[src/rtl/gray_ch_serializer_if.sv]
// Frame handshake bundle between the gray converter and the serializer.
// master: drives in_valid, data_gray, vld_ch, data_count; slave: drives in_ready.
interface gray_ch_serializer_if #(
  parameter int DATA_W = 128,
  parameter int CNT_W  = 16
);
  logic              in_valid;
  logic              in_ready;
  logic [DATA_W-1:0] data_gray;
  logic [7:0]        vld_ch;
  logic [CNT_W-1:0]  data_count;

  modport master (
    output in_valid,
    output data_gray,
    output vld_ch,
    output data_count,
    input  in_ready
  );

  modport slave (
    input  in_valid,
    input  data_gray,
    input  vld_ch,
    input  data_count,
    output in_ready
  );
endinterface

[src/rtl/gray_ch_serializer.sv]
// Serializes one gray frame MSB-first onto the selected channels, 1 bit/clk.
// Ports: clk, rst_n, s (frame in), dout/dout_vld/dout_last, busy, drop_cnt.
module gray_ch_serializer #(
  parameter int DATA_W = 128,
  parameter int CNT_W  = 16
) (
  input  logic                 clk,
  input  logic                 rst_n,
  gray_ch_serializer_if.slave  s,
  output logic                 dout,
  output logic [7:0]           dout_vld,
  output logic                 dout_last,
  output logic                 busy,
  output logic [7:0]           drop_cnt
);

  localparam logic [CNT_W-1:0] MAX_CNT = CNT_W'(DATA_W);
  localparam logic [CNT_W-1:0] ONE     = CNT_W'(1);
  localparam logic [CNT_W-1:0] TWO     = CNT_W'(2);

  typedef enum logic {
    IDLE,
    SHIFT
  } state_t;

  state_t            state;
  logic [DATA_W-1:0] shreg;
  logic [7:0]        ch_reg;
  logic [CNT_W-1:0]  remaining;
  logic              last_q;

  logic on_last;
  logic xfer;
  logic legal;
  logic take;
  logic drop;

  assign on_last = (state == SHIFT) &&
                   (remaining == ONE);

  assign s.in_ready = (state == IDLE) || on_last;

  assign xfer = s.in_valid && s.in_ready;

  assign legal = (s.data_count != '0) &&
                 (s.data_count <= MAX_CNT) &&
                 (s.vld_ch != 8'h00);

  assign take = xfer && legal;
  assign drop = xfer && !legal;

  // Idle clears shreg and ch_reg so the
  // outputs below are plain register taps.
  always_ff @(posedge clk or negedge rst_n) begin
    if (!rst_n) begin
      state     <= IDLE;
      shreg     <= '0;
      ch_reg    <= '0;
      remaining <= '0;
      last_q    <= 1'b0;
      drop_cnt  <= '0;
    end else begin
      if (drop && (drop_cnt != 8'hFF))
        drop_cnt <= drop_cnt + 8'd1;

      unique case (1'b1)
        take: begin
          state     <= SHIFT;
          shreg     <= s.data_gray;
          ch_reg    <= s.vld_ch;
          remaining <= s.data_count;
          last_q    <= (s.data_count == ONE);
        end
        (state == SHIFT) && !on_last: begin
          shreg     <= {shreg[DATA_W-2:0], 1'b0};
          remaining <= remaining - ONE;
          last_q    <= (remaining == TWO);
        end
        default: begin
          state     <= IDLE;
          shreg     <= '0;
          ch_reg    <= '0;
          remaining <= '0;
          last_q    <= 1'b0;
        end
      endcase
    end
  end

  assign dout      = shreg[DATA_W-1];
  assign dout_vld  = ch_reg;
  assign dout_last = last_q;
  assign busy      = (state == SHIFT);

endmodule

[src/flat_wrapper.sv]
// flat-port wrapper written by rule: the top's interface ports become plain ports
module gray_ch_serializer_flat 
#(
  parameter int DATA_W = 128,
  parameter int CNT_W  = 16
)
  (clk, rst_n, dout, dout_vld, dout_last, busy, drop_cnt, s_in_valid, s_data_gray, s_vld_ch, s_data_count, s_in_ready);
  gray_ch_serializer_if #(.DATA_W(DATA_W), .CNT_W(CNT_W)) s_i ();
  input  logic clk;
  input  logic rst_n;
  output logic dout;
  output logic [7:0] dout_vld;
  output logic dout_last;
  output logic busy;
  output logic [7:0] drop_cnt;
  input wire logic [$bits(s_i.in_valid)-1:0] s_in_valid;
  input wire logic [$bits(s_i.data_gray)-1:0] s_data_gray;
  input wire logic [$bits(s_i.vld_ch)-1:0] s_vld_ch;
  input wire logic [$bits(s_i.data_count)-1:0] s_data_count;
  output wire logic [$bits(s_i.in_ready)-1:0] s_in_ready;
  assign s_i.in_valid = s_in_valid;
  assign s_i.data_gray = s_data_gray;
  assign s_i.vld_ch = s_vld_ch;
  assign s_i.data_count = s_data_count;
  assign s_in_ready = s_i.in_ready;
  gray_ch_serializer #(.DATA_W(DATA_W), .CNT_W(CNT_W)) u_core (.clk(clk), .rst_n(rst_n), .s(s_i), .dout(dout), .dout_vld(dout_vld), .dout_last(dout_last), .busy(busy), .drop_cnt(drop_cnt));
endmodule
[config.mk]
export PLATFORM = asap7
export DESIGN_NAME = gray_ch_serializer_flat
export DESIGN_NICKNAME = d
export VERILOG_FILES = /design/src/rtl/gray_ch_serializer_if.sv /design/src/rtl/gray_ch_serializer.sv /design/src/flat_wrapper.sv
export SDC_FILE = /design/constraint.sdc
export NUM_CORES = 1
export LEC_CHECK = 0
export BUFFER_PORTS_ARGS = -buffer_cell BUFx2_ASAP7_75t_R
export CAP_MARGIN = 20
export CORE_UTILIZATION = 55
export CORNER = BC
export DETAILED_ROUTE_END_ITERATION = 10
export PLACE_DENSITY = 0.85
export SLEW_MARGIN = 20
export SYNTH_ARGS = -nofsm -noshare
export SYNTH_HDL_FRONTEND = slang
export SYNTH_SLANG_ARGS = --single-unit
[constraint.sdc]
# times in ps, capacitances in fF
create_clock -name clk -period 390 [get_ports clk]
set_clock_uncertainty 15 [all_clocks]
set_input_delay 39 -clock clk [delete_from_list [all_inputs] [get_ports clk]]
set_output_delay 39 -clock clk [all_outputs]
set_load 0.5 [all_outputs]
## After elaboration in Yosys (flattened, before gate mapping)

Cells that the tools add are included.

- Register bits: 162
- Word-level logic and storage cells: 32
- Output and inout bits: 20
- Memories kept: 0
- Bits in read-only memories: 0
- Input bits: 155
- Latch bits: 0
- Memory bits (writable): 0

- Bitwise operators: 1
- Order comparisons: 1
- Shift-type cells: 0
- Multipliers: 0
- Eq/ne operators: 4
- Divide/modulo/power cells: 0
- Mux-type cells: 5
- $add $sub $neg: 2
- Reduce and logical (&&, ||, !) cells: 13

Operator list:

| kind | number |
|---|---|
| $pmux W128 S2 | 1 |
| $eq A16 B1 Y1 const B | 2 |
| $pmux W16 S2 | 1 |
| $eq A16 B2 Y1 const B | 1 |
| $le A16 B8 Y1 const B | 1 |
| $pmux W8 S2 | 1 |
| $reduce_bool A16 Y1 | 1 |
| $sub A16 B1 Y16 const B | 1 |
| $add A8 B1 Y8 const B | 1 |
| $logic_and A1 B1 Y1 | 8 |
| $ne A8 B8 Y1 const B | 1 |
| $reduce_bool A8 Y1 | 1 |
| $pmux W1 S2 | 2 |
| $logic_not A1 Y1 | 2 |
| $logic_or A1 B1 Y1 | 1 |
| $not A1 Y1 | 1 |

## Logic depth before layout (Yosys ltp)

Gate-level depths: netlist of the first run.

- Word-level depth: 6
- Gate-level depth with buffers: 9
- Gate-level depth less buffers: 6

## Least setup slack after synthesis of the first run

No wires, ideal clock.

- Path type: reg2reg
- Start point: register u_core.remaining[4]
- End point: register u_core.shreg[100]
- Arrival time: 217.6 ps
- Path slack: 142.7 ps
- Path buffers: 3
- Required time: 360.3 ps
- Cell stages (with the launch flop): 10
- Period minus slack after synthesis: 247.3 ps
- Path through: DFFASRHQNx1 AND4x1 AND5x1 AOI21x1 INVx4 AND3x1 BUFx6f BUFx12f BUFx6f AO22x2

- Longest elaborated chain between the ends: 6
- Elaborated cells between the ends (all ways): 8

RTL lines:

| item | line | RTL |
|---|---|---|
| start: declaration | gray_ch_serializer.sv:29 | `logic [CNT_W-1:0] remaining;` |
| start signal: assignment | gray_ch_serializer.sv:71 | `remaining <= s.data_count;` |
| start signal: assignment | gray_ch_serializer.sv:76 | `remaining <= remaining - ONE;` |
| $eq A16 B1 Y1 | gray_ch_serializer.sv:39 | `(remaining == ONE);` |
| $logic_and A1 B1 Y1 | gray_ch_serializer.sv:38 | `assign on_last = (state == SHIFT) &&` |
| $logic_or A1 B1 Y1 | gray_ch_serializer.sv:41 | `assign s.in_ready = (state == IDLE) \|\| on_last;` |
| net s_in_ready | flat_wrapper.sv:20 | `output wire logic [$bits(s_i.in_ready)-1:0] s_in_ready;` |
| $logic_and A1 B1 Y1 | gray_ch_serializer.sv:43 | `assign xfer = s.in_valid && s.in_ready;` |
| $logic_and A1 B1 Y1 | gray_ch_serializer.sv:49 | `assign take = xfer && legal;` |
| $pmux W128 S2 | gray_ch_serializer.sv:66 | `unique case (1'b1)` |
| end signal: assignment | gray_ch_serializer.sv:69 | `shreg <= s.data_gray;` |
| end signal: assignment | gray_ch_serializer.sv:75 | `shreg <= {shreg[DATA_W-2:0], 1'b0};` |
| end: declaration | gray_ch_serializer.sv:27 | `logic [DATA_W-1:0] shreg;` |

The timed path passes the listed nets, and every way through them passes these cells.
A chain may end at the register's enable or synchronous reset.

## Worst setup path after layout of the first run

- Start point: register u_core.remaining[4]
- End point: register u_core.shreg[66]

- Longest elaborated chain between the ends: 6
- Elaborated cells between the ends (all ways): 8

RTL lines:

| item | line |
|---|---|
| $eq A16 B1 Y1 (*) | gray_ch_serializer.sv:39 |
| $logic_and A1 B1 Y1 (*) | gray_ch_serializer.sv:38 |
| $logic_or A1 B1 Y1 | gray_ch_serializer.sv:41 |
| $logic_and A1 B1 Y1 | gray_ch_serializer.sv:43 |
| $logic_and A1 B1 Y1 | gray_ch_serializer.sv:49 |
| $pmux W128 S2 (*) | gray_ch_serializer.sv:66 |

Every way passes the cells marked *; elsewhere a longest branch is shown, timed or not.

==> results.md, run 1 <==
- Outcome: finished clean
- Worst EP arrival: about 350 ps
- Pwr per Cell Area: between 7000 and 8000 nW/µm²
- CTS tree: built
- Yosys cell types: 28
- Antenna viol nets, final: 0
- Comb pwr share: 0.220
- R2r endpoint: u_core.shreg[66]$_DFF_PN0_
- CTS H-tree lvls: 4
- WL/cell: ~2.1 µm
- Net Sw Frac: 0.318
- WL M3: about 1700 µm
- Vias in the first global route: 7,506
- CP Class: flip-flop to flip-flop
- HPWL Detailed: between 1000 and 1500 µm
- Bufs on Longest Clock Path: 2
- Fin crit period: about 320 ps
- Hold_buf cts: 204
- Mean Syn Cell Area: between 0.15 and 0.2 µm²
- Worst Setup SP: u_core.remaining[4]$_DFF_PN0_
- Placed Cells: ~980
- Final WS setup: between 60 and 70 ps
- Core footprint: ~180 µm²
- Root Buffer: BUFx4
- Hold Slack: around 3.0 ps
- Max IR drop VDD: approximately 3.7 mV
- Final net count: between 1,000 and 1,500
- WHS Path Cells: 4
- Clock insertion delay at the later pin of the skew report: around 63 ps
- First-pass GRT wire length: about 3600 µm
- Share of cells above drive strength 1: 0.540
- Initial Util: 0.561
- Sw Pwr: 391 µW
- Final Max Tran Viols: 0
- Placed Area: around 120 µm²
- RSZ-0062 raised after global routing: false
- Gate Count Post-Synth: 572
- Port-buffer cells: 174
- Setup TNS: 0 ps
- Total track usage: 0.117
- Fin util: 0.884
- Syn Std Cell Area: 99.4 µm²
- Crit start category: flip-flop
- Register area share after synthesis: 0.618
- Cts repair resizes: 0
- Remaining Overflow, GRT: 0
- Die area: 239 µm²
- DRC viols: 0
- Syn. warnings: 1
- DRT iter0 DRCs: between 300 and 400
- Die width: around 15 µm
- M4 WL post-DR: about 370 µm
- Internal power: about 840 µW
- Via-per-instance ratio: about 6.4
- Final hold violations: 0
- Area contributors post-synth: DFFASRHQNx1 (62%), AO22x1 (12%), AO22x2 (7.3%)
- Row cnt: around 50
- Measured slew at the worst slew-check pin: between 150 and 200 ps
- Yosys top cell area share: 0.618
- Max-cap viol count: 0
- CTS Sinks: approximately 160
- Antenna cells: 0
- Area growth, synth to finish: 57.5%
- Clock transition at path regs: around 14 ps
- CTS buffer count: 17
- Routed WL: ~3000 µm
- R2R Path Start: u_core.remaining[4]$_DFF_PN0_
- #FFs+latches synth: around 160
- Postcts setup bufs: 0
- Pleak: ~74 nW
- DIE HEIGHT: about 15 µm
- Flop pwr share: 0.321
- CP endpoint kind: flip-flop
- Rel. slew slack: 0.458
- Period utilization: 0.824
- Worst hold start: s_data_count[6]
- Worst-path maximum fanout: between 100 and 150
- Worst Reg-to-Reg Cells: 8
- Clock Power Share: 0.459
- Req. time, crit path: between 400 and 500 ps
- Place WS: roughly 110 ps
- DRT M2 WL: 820 µm
- IO Count: ~180
- Fin area: between 150 and 200 µm²
- Hold Path Class: input port to flip-flop
- Largest net degree at the start of global routing: around 150
- Endpoints failing setup: 0
- Final non-filler cell total: ~1,400
- Flop2flop setup slack: a little under 70 ps
- Final GP Congestion: approximately 0.56
- Vias post-DR: a little over 9,000
- DRT Pass-1 Iters: 4
- Dominant cell type by area after synthesis: DFFASRHQNx1
- WHS Endpoint: u_core.remaining[6]$_DFF_PN0_
- Power Total: between 1 and 1.5 mW
- Max Clk Rate: 3.11 GHz
==> power by group through the flow <==
stage,sequential (mW),clock [mW],combinational (mW)
floorplan,0.401,0,0.128
global placement,0.403,0,0.195
detailed placement,0.404,0,0.196
CTS,0.396,0.558,0.226
global route,0.397,0.582,0.282
finish,0.395,0.565,0.271
==> cells in the mapped netlist <==
cell type	count
AND2x2	8
OR4x1	8
NAND2x1	1
OAI21x1	3
OR5x1	1
AO21x1	4
AND4x1	8
BUFx12f	1
AND3x1	6
OR3x1	10
BUFx3	1
AO22x2	50
AOI21x1	6
XOR2x2	2
OA21x2	6
DFFASRHQNx1	162
AO32x1	1
XNOR2x2	10
XNOR2x1	2
AO22x1	90
NOR2x1	6
TIEHIx1	1
INVx1	149
OR2x2	2
INVx4	1
BUFx6f	6
BUFx2	26
AND5x1	1
==> flip-flops by register name, indices dropped and copies added, names as in the netlist <==
| signal | flops |
|---|---|
| u_core.busy | 1 |
| u_core.dout_last | 1 |
| u_core.dout_vld | 8 |
| u_core.drop_cnt | 8 |
| u_core.remaining | 16 |
| u_core.shreg | 128 |
==> routing by layer <==
| metal | share of wire | track usage | vias to the layer above |
|---|---|---|---|
| M1 | - | - | 3255 |
| M6 | 0 | 0 | 0 |
| M5 | 0.057 | 0.0568 | 0 |
| M2 | 0.27 | 0.252 | 4874 |
| M7 | 0 | 0 | - |
| M3 | 0.55 | 0.236 | 974 |
| M4 | 0.12 | 0.0313 | 170 |
==> worst max-delay path by stage <==
| stage | endpoint | slack [ps] | depth (start not counted) |
|---|---|---|---|
| 2_1_floorplan | u_core.shreg[100]$_DFF_PN0_ | 143 | 9 |
| 3_3_place_gp | u_core.shreg[65]$_DFF_PN0_ | 112 | 7 |
| 3_5_place_dp | u_core.shreg[65]$_DFF_PN0_ | 111 | 7 |
| 4_1_cts | u_core.shreg[50]$_DFF_PN0_ | 96 | 8 |
| 5_1_grt | u_core.shreg[66]$_DFF_PN0_ | 74 | 8 |
| 6_report | u_core.shreg[66]$_DFF_PN0_ | 69 | 8 |
==> cell type report <==
cell class	instances	area (µm²)
repair buffers	615	45.1
clock inverters	9	1.08
fillers	526	20.6
multi-input cells	225	28.3
inverters	150	6.60
flip-flops and latches	162	61.4
well taps	98	2.86
clock buffers	23	4.17
tie cells	162	7.09
==> cells by family after synthesis <==
logic type | count (synthesis) | synth area share
other | 1 | 0.000440
buffers and inverters | 184 | 0.0978
xor gates and xnor gates | 14 | 0.0229
DFF | 162 | 0.618
and+or+nand+nor | 51 | 0.0478
AOI/OAI and AO/OA | 160 | 0.213
==> placed cells by master (no fill, tap or decap), types with 2 or more instances in the layout <==
master	count
BUFx2	612
XOR2x2	2
INVx3	2
INVx4	3
OR2x2	2
BUFx6f	3
AND4x1	8
AO22x1	90
XNOR2x1	2
OAI21x1	3
AND2x2	8
INVx5	4
BUFx3	3
XNOR2x2	10
DFFASRHQNx1	162
OR3x1	10
AOI21x1	6
INVx1	149
TIEHIx1	162
AO21x1	4
BUFx10	16
OR4x1	8
OA21x2	6
BUFx8	2
AND3x1	5
NOR2x1	6
AO22x2	50
==> critical path, cell delays in order (launching register included) <==
cell and delay [ps]:
DFFASRHQNx1 52, AND4x1 31, AND5x1 33, AOI21x1 16, INVx4 10, AND3x2 22
BUFx6f 35, AO22x1 30, BUFx2 15
Power figures use the tool's default switching activity.
==> run 2, diff against run 1 <==
==> constraint.sdc (replaced) <==
# times in ps, capacitances in fF
create_clock -name clk -period 320 [get_ports clk]
set_clock_uncertainty 15 [all_clocks]
set_input_delay 32 -clock clk [delete_from_list [all_inputs] [get_ports clk]]
set_output_delay 32 -clock clk [all_outputs]
set_load 0.5 [all_outputs]
==> results.md, run 2 (synthesis gave the netlist of run 1 again) <==
- Outcome: complete, but fails checks
- Failing checks: max-slew violations, negative setup slack
- DRC viols: 0
- Via-per-instance ratio: around 6.4
- Largest net degree at the start of global routing: approximately 130
- Bufs on Longest Clock Path: 2
- Port-buffer cells: between 150 and 200
- Setup TNS: -2978 ps
- Remaining Overflow, GRT: 0
- Hold Path Class: input port to flip-flop
- CTS Sinks: 162
- Antenna viol nets, final: 0
- Max Clk Rate: 2.74 GHz
- Fillers: about 530
- Final net count: ~1,500
- Worst path cell trace: AND4x1 -> AND5x1 -> AOI21x1 -> BUFx6f -> AO22x1 -> BUFx2
- Vias in the first global route: between 7,000 and 8,000
- Initial Util: 0.561
- Worst path slowest cell: DFFASRHQNx1
- Routed WL: about 3100 µm
- HPWL Detailed: ~1400 µm
- Total track usage: 0.121
- Fin crit period: between 300 and 400 ps
- Cts repair resizes: 0
- Vias post-DR: around 9,400
- Largest register FFs: about 130
- IO Count: between 150 and 200
- CTS H-tree lvls: 4
- RSZ-0062 raised after global routing: false
- CP endpoint kind: flip-flop
- Antenna cells: 0
- Root Buffer: BUFx4
- Measured slew at the worst slew-check pin: 359 ps
- Final GP Congestion: between 0.5 and 0.6
- Worst-path maximum fanout: between 100 and 150
- Area growth, synth to finish: 58.5%
- CP Class: flip-flop to flip-flop
- DRT iter0 DRCs: 270
- Max-cap viol count: 0
- Hold_buf cts: around 200
- Clock insertion delay at the later pin of the skew report: between 60 and 70 ps
- CTS buffer count: 17
- Largest register by flop count: u_core.shreg
- Req. time, crit path: between 300 and 400 ps
- Max IR drop VDD: between 4 and 5 mV
- Core footprint: roughly 180 µm²
- DIE HEIGHT: roughly 15 µm
- Die area: between 200 and 250 µm²
- WL/cell: between 2 and 2.5 µm
- Commonest non-fill, non-tap cell in the layout: BUFx2
- Pwr per Cell Area: approximately 9500 nW/µm²
- Worst EP arrival: roughly 410 ps
- Final WS setup: -44.6 ps
- Share of cells above drive strength 1: 0.545
- Final hold violations: 0
- Row cnt: between 40 and 50
- First-pass GRT wire length: 3690 µm
- DRT Pass-1 Iters: 4
- Flop2flop setup slack: -45 ps
- Hold Slack: between 1 and 1.5 ps
- Commonest cells after routing, fill and taps aside: BUFx2 (622), DFFASRHQNx1 (162), TIEHIx1 (162), INVx1 (149), AO22x1 (90)
- Die width: roughly 15 µm
- CP peak stage delay: ~52 ps
- CTS tree: built
- Final Max Tran Viols: 70
- Rel. slew slack: -0.122
- Crit start category: flip-flop
- Clock transition at path regs: 14 ps
- Largest registers: u_core.shreg (128), u_core.remaining (16)
- Postcts setup bufs: 0
- Period utilization: 1.14
- Pleak: ~75 nW
- Endpoints failing setup: 92
## run 2: cell type report
class / count / area, µm² / share of cell area
clock buffers: 21 / 3.97 / 0.0252
inverters: 150 / 6.60 / 0.0419
multi-input cells: 225 / 28.3 / 0.179
well taps: 98 / 2.86 / 0.0181
repair buffers: 631 / 46.5 / 0.295
tie cells: 162 / 7.09 / 0.0450
flip-flops and latches: 162 / 61.4 / 0.390
clock inverters: 10 / 0.904 / 0.00574
## run 2: worst paths after layout
check | start | to | cells after the start
max in group asynchronous | rst_n | u_core.shreg[98]$_DFF_PN0_ | 5
min reg2reg | u_core.drop_cnt[7]$_DFFE_PN0P_ | u_core.drop_cnt[7]$_DFFE_PN0P_ | 1
max reg2reg | u_core.remaining[4]$_DFF_PN0_ | u_core.shreg[26]$_DFF_PN0_ | 6
max | u_core.remaining[4]$_DFF_PN0_ | u_core.shreg[26]$_DFF_PN0_ | 6
min in group asynchronous | rst_n | u_core.shreg[57]$_DFF_PN0_ | 5
min | s_data_gray[25] | u_core.shreg[25]$_DFF_PN0_ | 5
## run 2: critical path: cells and delay by family (launching register included)
family,cells,cell delay (ps)
and+or+nand+nor,2,65
DFF,1,52
buffers and inverters,2,43
AOI/OAI and AO/OA,2,70
## run 2: power breakdown
group	internal [mW]	switching, mW	leakage, nW	total (mW)
Combinational	0.191	0.146	54.5	0.337
Clock	0.360	0.311	4.39	0.671
Sequential	0.462	0.0201	16.3	0.482
Total	1.01	0.478	75.1	1.49
## run 2: per-stage QoR
step / instances / utilization / total power, mW / cell area, µm² / setup slack (ps)
floorplan: 733 / - / 0.645 / 106 / 72.7
global placement: 980 / 0.678 / 0.732 / 120 / 56.1
detailed placement: 980 / 0.678 / 0.733 / 120 / 51.5
CTS: 1215 / 0.789 / 1.43 / 140 / 35.2
global route: 1459 / 0.889 / 1.53 / 158 / 12.4
finish: 1459 / 0.889 / 1.49 / 158 / -44.6
## run 2: layer usage
metal  GRT usage  wire [µm]  share of wire  vias up
M4        0.0318        369           0.12      158
M7             0          0              0        -
M3         0.252       1750           0.56      941
M6             0          0              0        0
M2         0.257        841           0.27     4991
M1             -          -              -     3285
M5        0.0522        167          0.053        2
==> run 3, diff against run 2 <==
--- a/config.mk
+++ b/config.mk
@@ -11,6 +11,8 @@
 export CORNER = BC
 export DETAILED_ROUTE_END_ITERATION = 10
 export PLACE_DENSITY = 0.85
+export SETUP_SLACK_MARGIN = 10.0
+export SKIP_LAST_GASP = 1
 export SLEW_MARGIN = 20
 export SYNTH_ARGS = -nofsm -noshare
 export SYNTH_HDL_FRONTEND = slang
==> results.md, run 3 (synthesis gave the netlist of run 1 again) <==
- Outcome: complete, but fails checks
- Failing checks: negative hold slack, negative setup slack
- CTS Sinks: roughly 160
- Vias post-DR: around 9,600
- Die area: 239 µm²
- Clock insertion delay at the later pin of the skew report: 64 ps
- Net Sw Frac: 0.324
- CTS buffer count: 17
- Crit start category: flip-flop
- Rel. slew slack: 0.192
- Measured slew at the worst slew-check pin: between 200 and 300 ps
- Fin area: 158 µm²
- Worst path slowest cell: DFFASRHQNx1
- Total track usage: 0.121
- WL/cell: roughly 2.2 µm
- M4 WL post-DR: a little over 400 µm
- Internal power: about 1.0 mW
- HPWL Detailed: around 1400 µm
- Flop pwr share: 0.321
- Remaining Overflow, GRT: 0
- Comb pwr share: 0.228
- Fillers: around 530
- Initial Util: 0.561
- CP Class: flip-flop to flip-flop
- Commonest non-fill, non-tap cell in the layout: BUFx2
- Final hold violations: 2
- Area growth, synth to finish: 58.8%
- DRT Pass-1 Iters: 4
- Hold Slack: -6.56 ps
- Final net count: between 1,500 and 2,000
- IO Count: ~180
- Final GP Congestion: between 0.5 and 0.6
- CP endpoint kind: flip-flop
- First-pass GRT wire length: roughly 3700 µm
- CP Buf/Inv Count: 2
- Routed WL: between 3000 and 4000 µm
- Root Buffer: BUFx4
- Power Total: 1.50 mW
- Placed Area: 120 µm²
- Largest register by flop count: u_core.shreg
- Fin util: 0.891
- Period utilization: 1.02
- RSZ-0062 raised after global routing: false
- Sw Pwr: just under 500 µW
- Final WS setup: -7.47 ps
- Die width: ~15 µm
- Via-per-instance ratio: 6.55
- CTS H-tree lvls: 4
- Worst path cell trace: AND4x1 -> AND5x1 -> AOI21x1 -> BUFx6f -> AO22x1 -> BUFx2
- Commonest cells after routing, fill and taps aside: BUFx2 (622), DFFASRHQNx1 (162), TIEHIx1 (162), INVx1 (149), AO22x1 (90)
- Vias in the first global route: roughly 7,500
- Share of cells above drive strength 1: 0.546
- Largest net degree at the start of global routing: approximately 130
- DRT M2 WL: about 870 µm
- Port-buffer cells: 174
- Clock transition at path regs: around 13 ps
- Antenna cells: 0
- Max-cap viol count: 0
- Cts repair resizes: 0
- DRT iter0 DRCs: between 200 and 300
- Worst-path maximum fanout: around 130
- Pleak: 75.5 nW
- Max Clk Rate: approximately 3 GHz
- Fin crit period: roughly 330 ps
- Req. time, crit path: approximately 360 ps
- DIE HEIGHT: 15.4 µm
- Endpoints failing setup: 54
- Clock Power Share: 0.451
- Largest register FFs: ~130
- Pwr per Cell Area: about 9500 nW/µm²
- Hold Path Class: input port to flip-flop
- Final Max Tran Viols: 0
- Antenna viol nets, final: 0
- Row cnt: 49
- DRC viols: 0
- CP peak stage delay: 55 ps
- Max IR drop VDD: about 4.6 mV
- CTS tree: built
- Bufs on Longest Clock Path: 2
- WL M3: about 1800 µm
- FF/Latch Area: slightly above 60 µm²
- CP delay by family, top: compound AO/OA/AOI/OAI gates
- Core footprint: about 180 µm²
- Largest registers: u_core.shreg (128), u_core.remaining (16)
- Worst EP arrival: 370 ps
- Area of the multi-input gates: 28.3 µm²
[run 3: cell count changes in the layout (fill, tap and decap cells not counted), sizes merged]
cell  change
BUF       +3
[run 3: power groups by stage]
stage	Clock [mW]	Combinational [mW]	Sequential, mW
2_1_floorplan	0	0.156	0.489
3_3_place_gp	0	0.240	0.492
3_5_place_dp	0	0.242	0.492
4_1_cts	0.667	0.279	0.482
5_1_grt	0.693	0.353	0.483
6_report	0.676	0.343	0.482
[run 3: repair_timing]
item / CTS / global route
setup buffers: 0 / 3
setup endpoints to repair: 0 / 11
hold buffers: 204 / 244
hold endpoints to repair: 197 / 143
[run 3: worst paths after layout]
kind | startpoint | endpoint | slack, ps | cells after the start
min reg2reg | u_core.drop_cnt[7]$_DFFE_PN0P_ | u_core.drop_cnt[7]$_DFFE_PN0P_ | 27 | 1
min in group asynchronous | rst_n | u_core.shreg[83]$_DFF_PN0_ | 11 | 5
max | u_core.remaining[12]$_DFF_PN0_ | u_core.shreg[54]$_DFF_PN0_ | -7 | 6
max reg2reg | u_core.remaining[12]$_DFF_PN0_ | u_core.shreg[54]$_DFF_PN0_ | -7 | 6
min | s_data_gray[68] | u_core.shreg[68]$_DFF_PN0_ | -7 | 4
max in group asynchronous | rst_n | u_core.shreg[80]$_DFF_PN0_ | 209 | 5
[run 3: area by class of cell]
type | count | share of cell area
clock buffers | 21 | 0.0251
clock inverters | 10 | 0.00573
inverters | 150 | 0.0418
multi-input cells | 225 | 0.179
flip-flops and latches | 162 | 0.389
well taps | 98 | 0.0181
tie cells | 162 | 0.0449
repair buffers | 634 | 0.296
[run 3: metal layers]
| metal | part of all wire | vias to the layer above | GRT usage |
|---|---|---|---|
| M4 | 0.12 | 180 | 0.0318 |
| M3 | 0.56 | 1072 | 0.252 |
| M7 | 0.00061 | - | 0 |
| M5 | 0.055 | 2 | 0.0522 |
| M6 | 0.00061 | 2 | 0 |
| M2 | 0.26 | 5030 | 0.257 |
| M1 | - | 3291 | - |
[run 3: metrics by stage]
stage	cells	TNS [ps]	worst slack [ps]
after floorplan	733	0	72.7
after global placement	980	0	56.1
after detailed placement	980	0	51.5
after CTS	1215	0	35.2
after global routing	1462	0	18.1
final	1462	-184	-7.47
[run 3: tightest hold or removal path, delay by kind of cell]
kind | cells | cell delay (ps)
buffers and inverters | 3 | 35
AOI/OAI and AO/OA | 1 | 15
